$ cat src/rtl/cordic_iter_rotation.sv
// Folded CORDIC rotator: one shared X/Y/Z micro-rotation stage reused ITER times per operand.
// Optional CORDIC_GAIN_COMP_EN adds a GAIN state scaling Xout/Yout by 1/K; state_dbg: 0 IDLE, 1 RUN, 2 GAIN, 3 DONE.
module cordic_iter_rotation #(
    parameter int    DSIZE    = 16,
    parameter int    ZSIZE    = 16,
    parameter int    ITER     = 12,
    parameter string ROTTMODE = "ROTT"
) (
    input  logic                    clock,
    input  logic                    rst,
    input  logic                    in_valid,
    output logic                    in_ready,
    input  logic signed [DSIZE-1:0] Xin,
    input  logic signed [DSIZE-1:0] Yin,
    input  logic signed [ZSIZE-1:0] Zin,
    output logic                    out_valid,
    input  logic                    out_ready,
    output logic signed [DSIZE-1:0] Xout,
    output logic signed [DSIZE-1:0] Yout,
    output logic signed [ZSIZE-1:0] Zout,
    output logic [1:0]              state_dbg
);

    if (!(ROTTMODE == "ROTT" || ROTTMODE == "VECTOR")) begin : g_bad_mode
        $error("cordic_iter_rotation: ROTTMODE must be ROTT or VECTOR");
    end
    if (ZSIZE < 8 || ZSIZE > 32) begin : g_bad_zsize
        $error("cordic_iter_rotation: ZSIZE must be in 8..32");
    end
    if (ITER < 1 || ITER > 24) begin : g_bad_iter
        $error("cordic_iter_rotation: ITER must be in 1..24");
    end
    if (DSIZE < 2) begin : g_bad_dsize
        $error("cordic_iter_rotation: DSIZE must be at least 2");
    end

    localparam bit          VEC_MODE = (ROTTMODE == "VECTOR");
    localparam logic [4:0]  LAST_I   = 5'(ITER - 1);
    localparam int          RSH      = 32 - ZSIZE;
    localparam int          RND_SH   = (ZSIZE < 32) ? (31 - ZSIZE) : 0;
    localparam logic [32:0] RND      = (ZSIZE < 32) ? (33'd1 << RND_SH) : 33'd0;

    typedef enum logic [1:0] {
        ST_IDLE = 2'd0,
        ST_RUN  = 2'd1,
        ST_GAIN = 2'd2,
        ST_DONE = 2'd3
    } state_t;

    state_t state_q, state_d;

    logic signed [DSIZE-1:0] x_q, x_d, y_q, y_d;
    logic signed [ZSIZE-1:0] z_q, z_d;
    logic [4:0]              i_q, i_d;
    logic signed [DSIZE-1:0] xo_q, xo_d, yo_q, yo_d;
    logic signed [ZSIZE-1:0] zo_q, zo_d;

    logic signed [DSIZE-1:0] x_sh, y_sh, x_rot, y_rot;
    logic signed [ZSIZE-1:0] a_i, z_rot;
    logic                    d_pos;

    // atan(2^-i) with 2^32 = one full turn
    function automatic logic [31:0] atan32(input logic [4:0] idx);
        case (idx)
            5'd0:    atan32 = 32'h2000_0000;
            5'd1:    atan32 = 32'h12E4_051E;
            5'd2:    atan32 = 32'h09FB_385B;
            5'd3:    atan32 = 32'h0511_11D4;
            5'd4:    atan32 = 32'h028B_0D43;
            5'd5:    atan32 = 32'h0145_D7E1;
            5'd6:    atan32 = 32'h00A2_F61E;
            5'd7:    atan32 = 32'h0051_7C55;
            5'd8:    atan32 = 32'h0028_BE53;
            5'd9:    atan32 = 32'h0014_5F2F;
            5'd10:   atan32 = 32'h000A_2F98;
            5'd11:   atan32 = 32'h0005_17CC;
            5'd12:   atan32 = 32'h0002_8BE6;
            5'd13:   atan32 = 32'h0001_45F3;
            5'd14:   atan32 = 32'h0000_A2FA;
            5'd15:   atan32 = 32'h0000_517D;
            5'd16:   atan32 = 32'h0000_28BE;
            5'd17:   atan32 = 32'h0000_145F;
            5'd18:   atan32 = 32'h0000_0A30;
            5'd19:   atan32 = 32'h0000_0518;
            5'd20:   atan32 = 32'h0000_028C;
            5'd21:   atan32 = 32'h0000_0146;
            5'd22:   atan32 = 32'h0000_00A3;
            5'd23:   atan32 = 32'h0000_0051;
            default: atan32 = 32'h0000_0000;
        endcase
    endfunction

    // Narrow the 32-bit angle to ZSIZE bits, rounding half up
    function automatic logic [ZSIZE-1:0] atan_z(input logic [4:0] idx);
        logic [32:0] t;
        t = {1'b0, atan32(idx)} + RND;
        return ZSIZE'(t >> RSH);
    endfunction

    always_comb begin
        x_sh  = x_q >>> i_q;
        y_sh  = y_q >>> i_q;
        a_i   = atan_z(i_q);
        d_pos = VEC_MODE ? y_q[DSIZE-1] : ~z_q[ZSIZE-1];
        if (d_pos) begin
            x_rot = x_q - y_sh;
            y_rot = y_q + x_sh;
            z_rot = z_q - a_i;
        end else begin
            x_rot = x_q + y_sh;
            y_rot = y_q - x_sh;
            z_rot = z_q + a_i;
        end
    end

`ifdef CORDIC_GAIN_COMP_EN
    localparam logic signed [15:0] GAIN_K = 16'sh4DBA;
    logic signed [DSIZE+15:0] x_gain, y_gain;

    always_comb begin
        x_gain = xo_q * GAIN_K;
        y_gain = yo_q * GAIN_K;
    end
`endif

    // Handshake: an operand transfers on an edge where in_valid && in_ready, a result on an
    // edge where out_valid && out_ready; both readies/valids are pure state decodes.
    always_ff @(posedge clock) begin
        if (rst) begin
            state_q <= ST_IDLE;
        end else begin
            state_q <= state_d;
        end
    end

    always_comb begin
        state_d = state_q;
        case (state_q)
            ST_IDLE: if (in_valid) state_d = ST_RUN;
            ST_RUN: begin
                if (i_q == LAST_I) begin
`ifdef CORDIC_GAIN_COMP_EN
                    state_d = ST_GAIN;
`else
                    state_d = ST_DONE;
`endif
                end
            end
            ST_GAIN: state_d = ST_DONE;
            ST_DONE: if (out_ready) state_d = ST_IDLE;
            default: state_d = ST_IDLE;
        endcase
    end

    always_comb begin
        in_ready  = (state_q == ST_IDLE);
        out_valid = (state_q == ST_DONE);
        state_dbg = state_q;
    end

    always_ff @(posedge clock) begin
        if (rst) begin
            x_q  <= '0;
            y_q  <= '0;
            z_q  <= '0;
            i_q  <= '0;
            xo_q <= '0;
            yo_q <= '0;
            zo_q <= '0;
        end else begin
            x_q  <= x_d;
            y_q  <= y_d;
            z_q  <= z_d;
            i_q  <= i_d;
            xo_q <= xo_d;
            yo_q <= yo_d;
            zo_q <= zo_d;
        end
    end

    always_comb begin
        x_d  = x_q;
        y_d  = y_q;
        z_d  = z_q;
        i_d  = i_q;
        xo_d = xo_q;
        yo_d = yo_q;
        zo_d = zo_q;
        case (state_q)
            ST_IDLE: begin
                if (in_valid) begin
                    x_d = Xin;
                    y_d = Yin;
                    z_d = Zin;
                    i_d = '0;
                end
            end
            ST_RUN: begin
                x_d = x_rot;
                y_d = y_rot;
                z_d = z_rot;
                i_d = i_q + 5'd1;
                // Result registers only change on the final micro-rotation
                if (i_q == LAST_I) begin
                    xo_d = x_rot;
                    yo_d = y_rot;
                    zo_d = z_rot;
                end
            end
            ST_GAIN: begin
`ifdef CORDIC_GAIN_COMP_EN
                xo_d = DSIZE'(x_gain >>> 15);
                yo_d = DSIZE'(y_gain >>> 15);
`endif
            end
            default: begin
            end
        endcase
    end

    assign Xout = xo_q;
    assign Yout = yo_q;
    assign Zout = zo_q;

endmodule

$ cat config.mk
export PLATFORM = ihp-sg13g2
export DESIGN_NAME = cordic_iter_rotation
export DESIGN_NICKNAME = d
export VERILOG_FILES = /design/src/rtl/cordic_iter_rotation.sv
export SDC_FILE = /design/constraint.sdc
export NUM_CORES = 1
export LEC_CHECK = 0
export ABC_AREA = 1
export BUFFER_PORTS_ARGS = -buffer_cell sg13g2_buf_2
export CORE_MARGIN = 20
export CORE_UTILIZATION = 45
export CTS_CLUSTER_SIZE = 4
export DETAILED_ROUTE_END_ITERATION = 8
export PLACE_DENSITY = 0.7
export SLEW_MARGIN = 20
export SYNTH_ARGS = -nofsm -noshare
export SYNTH_HDL_FRONTEND = slang
export SYNTH_SLANG_ARGS = --single-unit
$ cat constraint.sdc
create_clock -name clock -period 2.6 [get_ports clock]
set_input_delay 0 -clock clock [delete_from_list [all_inputs] [get_ports clock]]
set_output_delay 0 -clock clock [all_outputs]
set_load 0.1 [all_outputs]
### Word-level counts from Yosys, hierarchy flattened

Memory sizes are Yosys's and may differ from the RTL's. A register that Yosys moved wholly into a read port is not among the register bits.
Cells that the tools add are included.

| word-level totals | value |
|---|---|
| bits in registers | 103 |
| bits in read-only memories | 960 |
| input port bits | 52 |
| output and inout bits | 52 |
| word-level logic and storage cells | 48 |
| memories kept | 1 |

| cells by class | value |
|---|---|
| $add $sub $neg | 8 |
| equality and inequality tests | 7 |
| shift-type cells | 2 |
| muxes and demuxes | 17 |
| reduce and logical (&&, ||, !) cells | 5 |

Memories:

| memory | words | width | rd ports | clocked after Yosys merged registers in | write ports | line | text |
|---|---|---|---|---|---|---|---|
| (name not given) | 32 | 30 | 1 | 1 | 0 | 64 | `case (idx)` |

Operators by type and width:

| cell | number |
|---|---|
| 16-bit 2-to-1 mux | 6 |
| 16-bit case mux with 2 select lines | 3 |
| 16-bit adder | 3 |
| 16-bit subtractor | 3 |
| 32-bit by 16-bit adder with 32-bit output, second input constant | 1 |
| 16-bit by 5-bit >>> shifter with 16-bit output | 2 |
| 5-bit 2-to-1 mux | 3 |
| 5-bit case mux with 2 select lines | 1 |
| 2-bit case mux with 4 select lines | 1 |
| 2-bit 2-to-1 mux | 3 |
| 5-bit by 1-bit adder with 5-bit output, second input constant | 1 |
| 5-bit by 4-bit == test with 1-bit output, second input constant | 1 |
| 2-bit == test, second input constant | 2 |
| 2-bit inequality test, second input constant | 2 |
| 2-bit AND reduction | 2 |
| 3-bit AND reduction | 1 |
| 2-bit by 1-bit == test with 1-bit output, second input constant | 1 |
| 2-bit logical NOT | 1 |
| 2-bit by 1-bit inequality test with 1-bit output, second input constant | 1 |
| 2-bit nonzero test | 1 |

### Longest topological paths before layout

Gate-level depths: netlist (run 1).

| depth | value |
|---|---|
| depth after elaboration | 5 |
| depth in mapped cells | 34 |
| mapped depth without buffers | 32 |

### Worst setup path before layout (run 1)

OpenSTA, ideal clock, no wires.

| timing | value |
|---|---|
| path type | register to register |
| from | register state_q[0], in the netlist state_dbg[0] |
| to | register (tool-made name) |
| library setup time | 0.122 ns |
| data arrival time | 2.453 ns |
| data required time | 2.478 ns |
| slack | 0.025 ns |
| stages on the path, launching flop included | 18 |
| buffers on the path | 2 |
| period minus slack after synthesis | 2.575 ns |
| cells stage by stage | dfrbpq_1 buf_1 nor2_1 nand2b_1 inv_1 nor2_1 buf_1 inv_1 nor2_1 a21oi_1 inv_1 nor2_1 nand2_1 nor2_1 inv_1 nand2_1 a22oi_1 nor2_1 |

RTL lines:

| element | line | text |
|---|---|---|
| from (decl) | 50 | `state_t state_q, state_d;` |
| from (signal assigned) | 132 | `state_q <= state_d;` |

### Worst setup path after layout (run 1)

| timing | value |
|---|---|
| from | register i_q[0] |
| to | register y_q[4] |

| on the way | value |
|---|---|
| longest elaborated chain between the ends | 4 |
| elaborated cells on any way between the ends | 5 |
| classes of those cells | add/sub (2); shift (1); mux (2) |

Ends and longest elaborated chain:

| element | line | text |
|---|---|---|
| from (decl) | 54 | `logic [4:0] i_q, i_d;` |
| from (signal assigned) | 174 | `i_q <= i_d;` |
| 16-bit by 5-bit >>> shifter with 16-bit output (*) | 101 | `x_sh = x_q >>> i_q;` |
| 16-bit adder or 16-bit subtractor (tied branches) | 107, 111 |  |
| 16-bit 2-to-1 mux (*) | 105 | `if (d_pos) begin` |
| 16-bit case mux with 2 select lines (*) | 189 | `case (state_q)` |
| to (signal assigned) | 172 | `y_q <= y_d;` |
| to (decl) | 52 | `logic signed [DSIZE-1:0] x_q, x_d, y_q, y_d;` |

Mark *: on every way between the ends. The rest lies on a longest branch, timed or not.
A chain may end at the register's enable or synchronous reset.

==> results of run 1 <==
[worst reg2reg max path: cells and delay by family, from the launching register on]
family	cells	stage delay [ps]
buf+inv	19	1350
simple gates	9	750
compound gates	5	490
flops	1	190
xor+xnor	1	120
[metal layers]
metal	GRT usage	routed length (um)	up-vias	share of wire
Metal5	0	66	-	0.0014
Metal4	0.006418	2943	10	0.062
Metal3	0.1637	18830	474	0.39
Metal2	0.2938	25970	5324	0.54
Metal1	-	-	6053	-
[kinds of logic (layout without fill, tap and decap cells)]
logic type / after synthesis / in the layout / synth area share
AO/OA/AOI/OAI: 348 / 348 / 0.1927
AND/OR/NAND/NOR: 644 / 644 / 0.3030
other: 1 / 118 / 0.0004160
XOR/XNOR: 93 / 93 / 0.07737
buffers and inverters: 209 / 845 / 0.09515
flip-flops: 118 / 118 / 0.3313
[timing repair]
item | 4_1_cts | 5_1_grt
endpoints found under the setup margin | 31 | 54
pin swaps | 36 | 69
gates resized for setup | 42 | 79
hold endpoints to repair | 47 | 1
hold buffers | 47 | 1
setup buffers | 124 | 46
[power groups by stage]
| stage | Combinational [mW] | Clock [mW] | Sequential [mW] |
|---|---|---|---|
| 2_1_floorplan | 3.31 | 0 | 2.90 |
| 3_3_place_gp | 5.02 | 0 | 2.93 |
| 3_5_place_dp | 5.13 | 0 | 2.94 |
| 4_1_cts | 5.77 | 2.60 | 2.92 |
| 5_1_grt | 6.90 | 2.71 | 2.95 |
| 6_report | 6.23 | 2.59 | 2.92 |
[worst max-delay path by stage]
stage              end  slack [ps]  cells after the start         start
3_5_place_dp   x_q[12]        -360                     32        i_q[0]
4_1_cts        x_q[12]        -290                     32        i_q[0]
2_1_floorplan     flop          30                     17  state_dbg[0]
6_report        y_q[4]        -420                     34        i_q[0]
5_1_grt        y_q[15]        -680                     34        i_q[0]
3_3_place_gp   x_q[15]        -270                     33        i_q[1]
[Yosys cell counts (11+ instances only)]
| cell | n |
|---|---|
| nor2b_1 | 15 |
| nand3_1 | 114 |
| a21oi_1 | 156 |
| buf_2 | 17 |
| inv_1 | 119 |
| nand2_2 | 40 |
| o21ai_1 | 138 |
| a21o_1 | 41 |
| nor2_1 | 80 |
| nand2b_1 | 21 |
| buf_1 | 51 |
| nor2_2 | 11 |
| nand2_1 | 308 |
| xnor2_1 | 53 |
| xor2_1 | 40 |
| and2_1 | 14 |
| dfrbpq_1 | 118 |
| or2_1 | 22 |
[metrics by stage]
step | setup WS (ps) | setup TNS [ps] | util | instances | area, um^2
3_5_place_dp | -359.6 | -5772 | 0.5633 | 1927 | 21320
3_3_place_gp | -272.0 | -3552 | 0.5633 | 1927 | 21320
4_1_cts | -293.9 | -6117 | 0.6536 | 2154 | 24740
5_1_grt | -676.2 | -17720 | 0.6635 | 2166 | 25110
6_report | -417.2 | -8220 | 0.6635 | 2166 | 25110
2_1_floorplan | 25.43 | 0 | - | 1530 | 18300
[area by class of cell]
class	instances	area [um^2]	share of cell area
multi-input cells	1085	10350	0.4121
repair buffers	658	5808	0.2313
flip-flops and latches	118	5790	0.2306
clock buffers	49	1504	0.05990
tie cells	118	856.4	0.03410
inverters	128	751.2	0.02991
clock inverters	10	54.43	0.002168
==> results.py, run 1 <==
metrics = {
    "min_path": {
        "hold_start": "Zin[14]",
        "min_path_cells": 4,
        "holdPathEnd": "z_q[14]",
        "hold_path_class": "in -> reg",
    },
    "placement": {
        "io_buffer_count": 103,
        "place_congestion": 0.5400,
        "dp_hpwl_mm": 35.57,
    },
    "worst_setup_path": {
        "worst-endpoint-required_ps": 2850,
        "cp-end-kind": "flop",
        "max_stage_delay_ps": 190,
        "start_kind": "flop",
        "worst-setup-path-type": "reg -> reg",
        "path_max_fanout": 8,
        "cp_top_family": "buffers and inverters",
        "critical_path_buf_inv_count": 19,
        "cpMaxStageDelayCell": "dfrbpq_2",
        "reg2reg_depth": 34,
        "critPathArrivalTime_ps": 3270,
        "cp_common_cell": "buf_1",
        "r2r-start": "i_q[0]",
        "rrSetupSlack_ps": -420,
        "regToRegEndpoint": "y_q[4]",
    },
    "power_and_ir_drop": {
        "cellLeakagePower_nw": 975.3,
        "combPwrFrac": 0.531,
        "clock_power_share": 0.220,
        "vdd_drop_max_uv": 14330,
        "design_power_total_mw": 11.74,
        "powerDensity_mw_per_mm2": 467.6,
        "swShare": 0.3704,
        "power_frac_seq": 0.249,
        "p_int_mw": 7.392,
        "p_switching_mw": 4.348,
    },
    "layout": {
        "area_growth_pct": 43.93,
        "layout_commonest_cell": "buf_1",
        "fin_nets": 2210,
        "drive_gt1_frac": 0.1782,
        "nFillCells": 1932,
        "diodes": 0,
        "final_cell_mix": "445 x buf_1, 266 x nand2_1, 145 x buf_2",
    },
    "clock_network": {
        "clk_latency_ps": 380,
        "cts.reportedPaths.clkPinSlew_ps": 20,
        "clock_path_buffers": 3,
        "h-tree-depth": 5,
        "root_buffer": "buf_8",
        "cts_buffers": 49,
        "clock_sinks": 118,
        "cts_tree": "built",
    },
    "timing": {
        "post-route-period-util": 1.160,
        "worstMarginPinSlew_ps": 469.4,
        "hold_slack_ps": 32.23,
        "setup_viol": 35,
        "fin_skew_ps": 17.71,
        "maxSlewHeadroom": 0.8128,
        "rsz0062_at_grt": "true",
        "setup_ws_ps": -417.2,
        "hold_violations": 0,
        "drv_fanout": 1,
        "min_period_ps": 3017,
        "final_max_slew_viol_count": 0,
        "fmaxAchievable_mhz": 331.4,
    },
    "route": {
        "via_per_inst": 5.476,
        "initialDrtViolationCount": 813,
        "route.detailed.wl_per_inst_um": 22.07,
        "drc_errors": 0,
        "vias": 11860,
        "drt.antenna.violating_nets": 0,
        "finalWirelength_mm": 47.81,
        "firstDrtPassIters": 5,
    },
    "grt": {
        "grt_max_degree": 17,
        "track_usage": 0.1123,
        "overflow": 0,
        "grt_pass1_wl_mm": 74.33,
        "grt_pass1_vias": 11680,
        "antenna_found_initial": 0,
    },
    "yosys": {
        "synth.distinct_cells": 35,
        "synth_seq_cells": 118,
        "synth_top_area_share": 0.3313,
        "synth_largest_area_cell": "dfrbpq_1",
        "syn_area_mm2": 0.01745,
        "synth_ff_type": "dfrbpq_1",
        "syn_avg_cell_area_um2": 12.35,
        "synthTopCellsByArea": "dfrbpq_1 33%, nand2_1 13%, a21oi_1 8.1%, o21ai_1 7.2%, nand3_1 5.9%",
        "syn_inst": 1413,
        "synth_seq_area_share": 0.3313,
        "yosys_warnings": 1,
    },
    "die": {
        "start_util": 0.4610,
        "die-area_mm2": 0.05612,
        "nWellTaps": 0,
        "core_mm2": 0.03785,
        "die_w_um": 236.9,
        "chipHeight_um": 236.9,
        "fp-row-count": 51,
        "ios": 104,
    },
    "status": {
        "outcome": "complete, but fails checks",
        "violations": "fanout limit, setup timing",
    },
    "job": {
        "cap_violations": 0,
    },
}
No activity file was read; power rests on OpenSTA's default activity.
==> inputs of run 2 (changes only) <==
REMOVE_ABC_BUFFERS = 1   (was default)
==> run 2 against run 1 <==
The flow still finishes with violations (fanout limit, setup timing); highest routed layer is now Metal4; sequential power about the same; die area unchanged; register-to-register slack better by 90 ps; setup slack better by 95 ps; cell count down 1.6%; clock power about the same; first-iteration DRC count down 37%; flip-flop and latch count unchanged; maximum frequency up 3.3%.
==> results.py, run 2 (synthesized netlist as in run 1, its figures left out) <==
metrics = {
    "die": {
        "nWellTaps": 0,
        "die-area_mm2": 0.05612,
        "chipHeight_um": 236.9,
        "ios": 104,
        "core_mm2": 0.03785,
        "fp-row-count": 51,
        "start_util": 0.4610,
        "die_w_um": 236.9,
    },
    "layout": {
        "register_area_mm2": 0.005786,
        "diodes": 0,
        "fin_nets": 2175,
        "final_cell_mix": "421 x buf_1, 260 x nand2_1, 138 x o21ai_1",
        "area_growth_pct": 43.21,
        "drive_gt1_frac": 0.1816,
        "nFillCells": 2018,
        "layout_commonest_cell": "buf_1",
        "multiInputGateArea_mm2": 0.01042,
    },
    "worst_setup_path": {
        "regToRegEndpoint": "x_q[15]",
        "worst-endpoint-required_ps": 2840,
        "cp-end-kind": "flop",
        "start_kind": "flop",
        "critPathArrivalTime_ps": 3160,
        "cp_top_family": "buffers and inverters",
        "critical_path_buf_inv_count": 16,
        "cp_common_cell": "buf_1",
        "worst-setup-path-type": "reg -> reg",
        "cpMaxStageDelayCell": "dfrbpq_2",
        "r2r-start": "i_q[0]",
        "rrSetupSlack_ps": -320,
        "path_max_fanout": 6,
        "max_stage_delay_ps": 200,
        "reg2reg_depth": 32,
    },
    "timing": {
        "worstMarginPinSlew_ps": 348.3,
        "post-route-period-util": 1.124,
        "hold_violations": 0,
        "min_period_ps": 2922,
        "drv_fanout": 1,
        "hold_slack_ps": 35.17,
        "setup_viol": 28,
        "maxSlewHeadroom": 0.8611,
        "final_max_slew_viol_count": 0,
        "setup-tns-final_ps": -4695,
        "setup_ws_ps": -322.2,
        "fmaxAchievable_mhz": 342.2,
        "fin_skew_ps": 7.541,
        "rsz0062_at_grt": "true",
    },
    "grt": {
        "grt_max_degree": 17,
        "antenna_found_initial": 0,
        "track_usage": 0.1007,
        "grt_pass1_vias": 10870,
        "overflow": 0,
        "grt_pass1_wl_mm": 67.26,
    },
    "clock_network": {
        "clock_path_buffers": 3,
        "cts.reportedPaths.clkPinSlew_ps": 20,
        "root_buffer": "buf_8",
        "clock_sinks": 118,
        "cts_tree": "built",
        "cts_buffers": 49,
        "clk_latency_ps": 370,
        "h-tree-depth": 5,
    },
    "route": {
        "finalWirelength_mm": 44.16,
        "initialDrtViolationCount": 514,
        "drc_errors": 0,
        "drt.antenna.violating_nets": 0,
        "firstDrtPassIters": 4,
        "route.detailed.wl_per_inst_um": 20.72,
        "via_per_inst": 5.290,
        "vias": 11270,
    },
    "power_and_ir_drop": {
        "powerDensity_mw_per_mm2": 455.2,
        "vdd_drop_max_uv": 10090,
        "cellLeakagePower_nw": 965.8,
    },
    "job": {
        "cap_violations": 0,
    },
    "min_path": {
        "hold_path_class": "in -> reg",
        "holdPathEnd": "y_q[13]",
        "hold_start": "Yin[13]",
        "min_path_cells": 4,
    },
    "placement": {
        "io_buffer_count": 103,
        "place_congestion": 0.5253,
        "dp_hpwl_mm": 32.57,
    },
    "status": {
        "outcome": "complete, but fails checks",
        "violations": "fanout limit, setup timing",
    },
}
==> run 2: what timing repair did <==
action,4_1_cts,5_1_grt
hold buffers,49,1
setup buffers,89,86
hold endpoints to repair,51,1
pin swaps,52,62
endpoints found under the setup margin,24,45
resized for setup,56,78
==> run 2: worst max-delay path by stage <==
stage                       from      end  slack [ps]  cells after the start
finish                    i_q[0]  x_q[15]        -320                     32
global route              i_q[0]  x_q[15]        -530                     32
CTS                       i_q[0]  x_q[14]        -150                     29
detailed placement        i_q[0]  y_q[15]        -210                     33
global placement          i_q[0]  x_q[15]        -110                     29
floorplan           state_dbg[0]     flop       -2150                     13
==> run 2: per-stage QoR <==
step / utilization / cell area [um^2] / power, mW / std cells / worst slack (ps)
floorplan: - / 17370 / 6.074 / 1449 / -2154
global placement: 0.5564 / 21060 / 7.638 / 1891 / -112.9
detailed placement: 0.5564 / 21060 / 7.760 / 1891 / -212.1
CTS: 0.6426 / 24320 / 10.92 / 2086 / -146.7
global route: 0.6602 / 24990 / 12.14 / 2131 / -529.7
finish: 0.6602 / 24990 / 11.37 / 2131 / -322.2
==> run 2: worst register-to-register path: cells and delay by family (launching register included) <==
family / cells / stage delay (ps)
buffers and inverters: 16 / 1100
AND/OR/NAND/NOR: 11 / 840
AO/OA/AOI/OAI: 4 / 510
flip-flops: 1 / 200
XOR/XNOR: 1 / 130
==> run 2: layout make-up <==
class / count / area share
Clock buffer: 49 / 0.06020
Tie cell: 118 / 0.03427
Clock inverter: 10 / 0.002178
Timing Repair Buffer: 623 / 0.2240
Sequential cell: 118 / 0.2316
Inverter: 128 / 0.03064
Multi-Input combinational cell: 1085 / 0.4171
==> run 2: power by group <==
part,total (mW),switching [mW],internal (mW)
sequential,2.93,0.152,2.78
combinational,5.84,3.16,2.67
clock,2.61,0.772,1.83
total,11.4,4.09,7.28
==> run 2: metal layers <==
layer | routed length [um] | track usage | vias to the layer above
Metal5 | 0 | 0 | -
Metal4 | 2285 | 0.004226 | 0
Metal1 | - | - | 5996
Metal2 | 22990 | 0.2472 | 4928
Metal3 | 18890 | 0.1606 | 349
==> inputs of run 3 (changes only) <==
CORE_UTILIZATION = 25   (was 45)
CTS_BUF_LIST = sg13g2_buf_4   (was default)
PLACE_DENSITY = 0.45   (was 0.7)
==> run 3 against run 2 <==
The run still ends with fanout limit, setup timing unresolved; maximum frequency rose by 2.4%; die area rose by 65%; setup slack improved by 67 ps; routed wire length rose by 5.0%; largest cell class unchanged; largest power group unchanged; worst hold slack improved by 160 ps.
==> results.py, run 3 (synthesized netlist as in run 1, its figures left out) <==
metrics = {
    "timing": {
        "fmaxAchievable_mhz": 350.3,
        "maxSlewHeadroom": 0.8616,
        "hold_violations": 0,
        "drv_fanout": 1,
        "rsz0062_at_grt": "true",
        "fin_skew_ps": 18.41,
        "post-route-period-util": 1.098,
        "worstMarginPinSlew_ps": 347.0,
        "min_period_ps": 2855,
        "setup_ws_ps": -255.0,
        "final_max_slew_viol_count": 0,
        "setup-tns-final_ps": -4996,
        "setup_viol": 25,
    },
    "grt": {
        "antenna_found_initial": 0,
        "track_usage": 0.06521,
        "grt_max_degree": 17,
        "grt_pass1_wl_mm": 71.24,
        "overflow": 0,
        "grt_pass1_vias": 11360,
    },
    "placement": {
        "place_congestion": 0.5017,
        "dpl-instance-area_mm2": 0.02146,
        "dp_hpwl_mm": 36.90,
        "io_buffer_count": 103,
        "pre_cts_ws_ps": -300.5,
    },
    "worst_setup_path": {
        "regToRegEndpoint": "x_q[15]",
        "critPathArrivalTime_ps": 3140,
        "rrSetupSlack_ps": -260,
        "endpoint": "x_q[15]",
        "worst-endpoint-required_ps": 2880,
        "cp_common_cell": "nand2_2",
        "cp-end-kind": "flop",
        "reg2reg_depth": 30,
        "path_max_fanout": 8,
        "start_kind": "flop",
        "cpMaxStageDelayCell": "dfrbpq_1",
        "setup.worst_path.start": "i_q[0]",
        "r2r-start": "i_q[0]",
        "worst-setup-path-type": "reg -> reg",
        "max_stage_delay_ps": 190,
    },
    "die": {
        "fp-row-count": 69,
        "chipHeight_um": 304.2,
        "nWellTaps": 0,
        "ios": 104,
        "start_util": 0.2534,
        "core_mm2": 0.06886,
        "die_w_um": 304.2,
        "die-area_mm2": 0.09252,
    },
    "layout": {
        "drive_gt1_frac": 0.1709,
        "diodes": 0,
        "final_core_util": 0.3564,
        "design_area_mm2": 0.02454,
        "fin_nets": 2232,
        "final_cell_mix": "478 x buf_1, 264 x nand2_1, 138 x o21ai_1",
        "layout_commonest_cell": "buf_1",
        "area_growth_pct": 40.66,
    },
    "power_and_ir_drop": {
        "design_power_total_mw": 10.04,
        "powerDensity_mw_per_mm2": 409.1,
        "combPwrFrac": 0.582,
        "p_int_mw": 6.228,
        "cellLeakagePower_nw": 2847,
        "clock_power_share": 0.128,
        "swShare": 0.3795,
        "vdd_drop_max_uv": 21110,
        "p_switching_mw": 3.810,
        "power_frac_seq": 0.290,
    },
    "status": {
        "outcome": "complete, but fails checks",
        "violations": "fanout limit, setup timing",
    },
    "route": {
        "finalWirelength_mm": 46.37,
        "drc_errors": 0,
        "wl_metal3_mm": 21.56,
        "wl_metal4_um": 974,
        "wl_metal2_mm": 23.84,
        "firstDrtPassIters": 5,
        "vias": 11020,
        "initialDrtViolationCount": 392,
        "via_per_inst": 5.037,
        "route.detailed.wl_per_inst_um": 21.19,
        "drt.antenna.violating_nets": 0,
    },
    "clock_network": {
        "cts_buffers": 49,
        "cts.reportedPaths.clkPinSlew_ps": 50,
        "h-tree-depth": 5,
        "clk_latency_ps": 420,
        "clock_sinks": 118,
        "cts_tree": "built",
        "clock_path_buffers": 3,
        "root_buffer": "buf_4",
    },
    "job": {
        "cap_violations": 0,
    },
    "min_path": {
        "hold_path_class": "in -> reg",
    },
}
run 3: cell count changes in the layout (fill, tap and decap cells not counted), moves of 6 or more:
cell	change
buf_4	+52
a21oi_2	-6
buf_16	-16
a21oi_1	+6
buf_8	-36
buf_1	+57
run 3: through the flow:
step / hold slack [ps] / std cells
5_1_grt: 138.0 / 2188
3_3_place_gp: 219.7 / 1955
2_1_floorplan: 49.90 / 1449
3_5_place_dp: 222.1 / 1955
6_report: 199.6 / 2188
4_1_cts: 162.0 / 2134
run 3: how the worst min path moves through the flow:
stage,start,end,slack (ps),depth (start not counted)
6_report,Zin[0],z_q[0],200,4
5_1_grt,Zin[0],z_q[0],140,4
4_1_cts,Zin[0],z_q[0],160,4
3_5_place_dp,out_ready,state_dbg[1],220,3
3_3_place_gp,out_ready,state_dbg[1],220,3
2_1_floorplan,rst,x_q[14],50,1
run 3: area by class of cell:
class	count	area (um^2)
fill	4777	44310
multi-input combinational	1085	10390
timing repair buffer	680	5998
sequential	118	5784
tie	118	856.4
inverter	128	745.7
clock buffer	49	711.2
clock inverter	10	54.43
run 3: metal layers:
metal / global-route usage / vias up / part of all wire
Metal1: - / 6093 / -
Metal2: 0.1481 / 4770 / 0.51
Metal3: 0.1140 / 157 / 0.46
Metal4: 0.001928 / 0 / 0.021
Metal5: 0 / - / 0
run 3: critical path, delay by kind of cell (launching register included):
kind | cells | cell delay (ps)
and+or+nand+nor | 22 | 1870
buffers and inverters | 4 | 300
AOI/OAI and AO/OA | 3 | 280
xor gates and xnor gates | 1 | 100
DFF | 1 | 190
run 3: what timing repair did:
item,4_1_cts,5_1_grt
hold endpoints to repair,60,0
setup buffers,68,66
gates resized for setup,33,95
endpoints found under the setup margin,27,49
pin swaps,47,93
hold buffers,52,0
run 3: power by group through the flow:
| stage | clock network, mW | registers, mW | logic [mW] |
|---|---|---|---|
| 2_1_floorplan | 0 | 2.96 | 3.12 |
| 3_3_place_gp | 0 | 2.94 | 5.01 |
| 3_5_place_dp | 0 | 2.95 | 5.04 |
| 4_1_cts | 1.33 | 2.92 | 5.36 |
| 5_1_grt | 1.43 | 2.94 | 6.56 |
| 6_report | 1.28 | 2.91 | 5.84 |
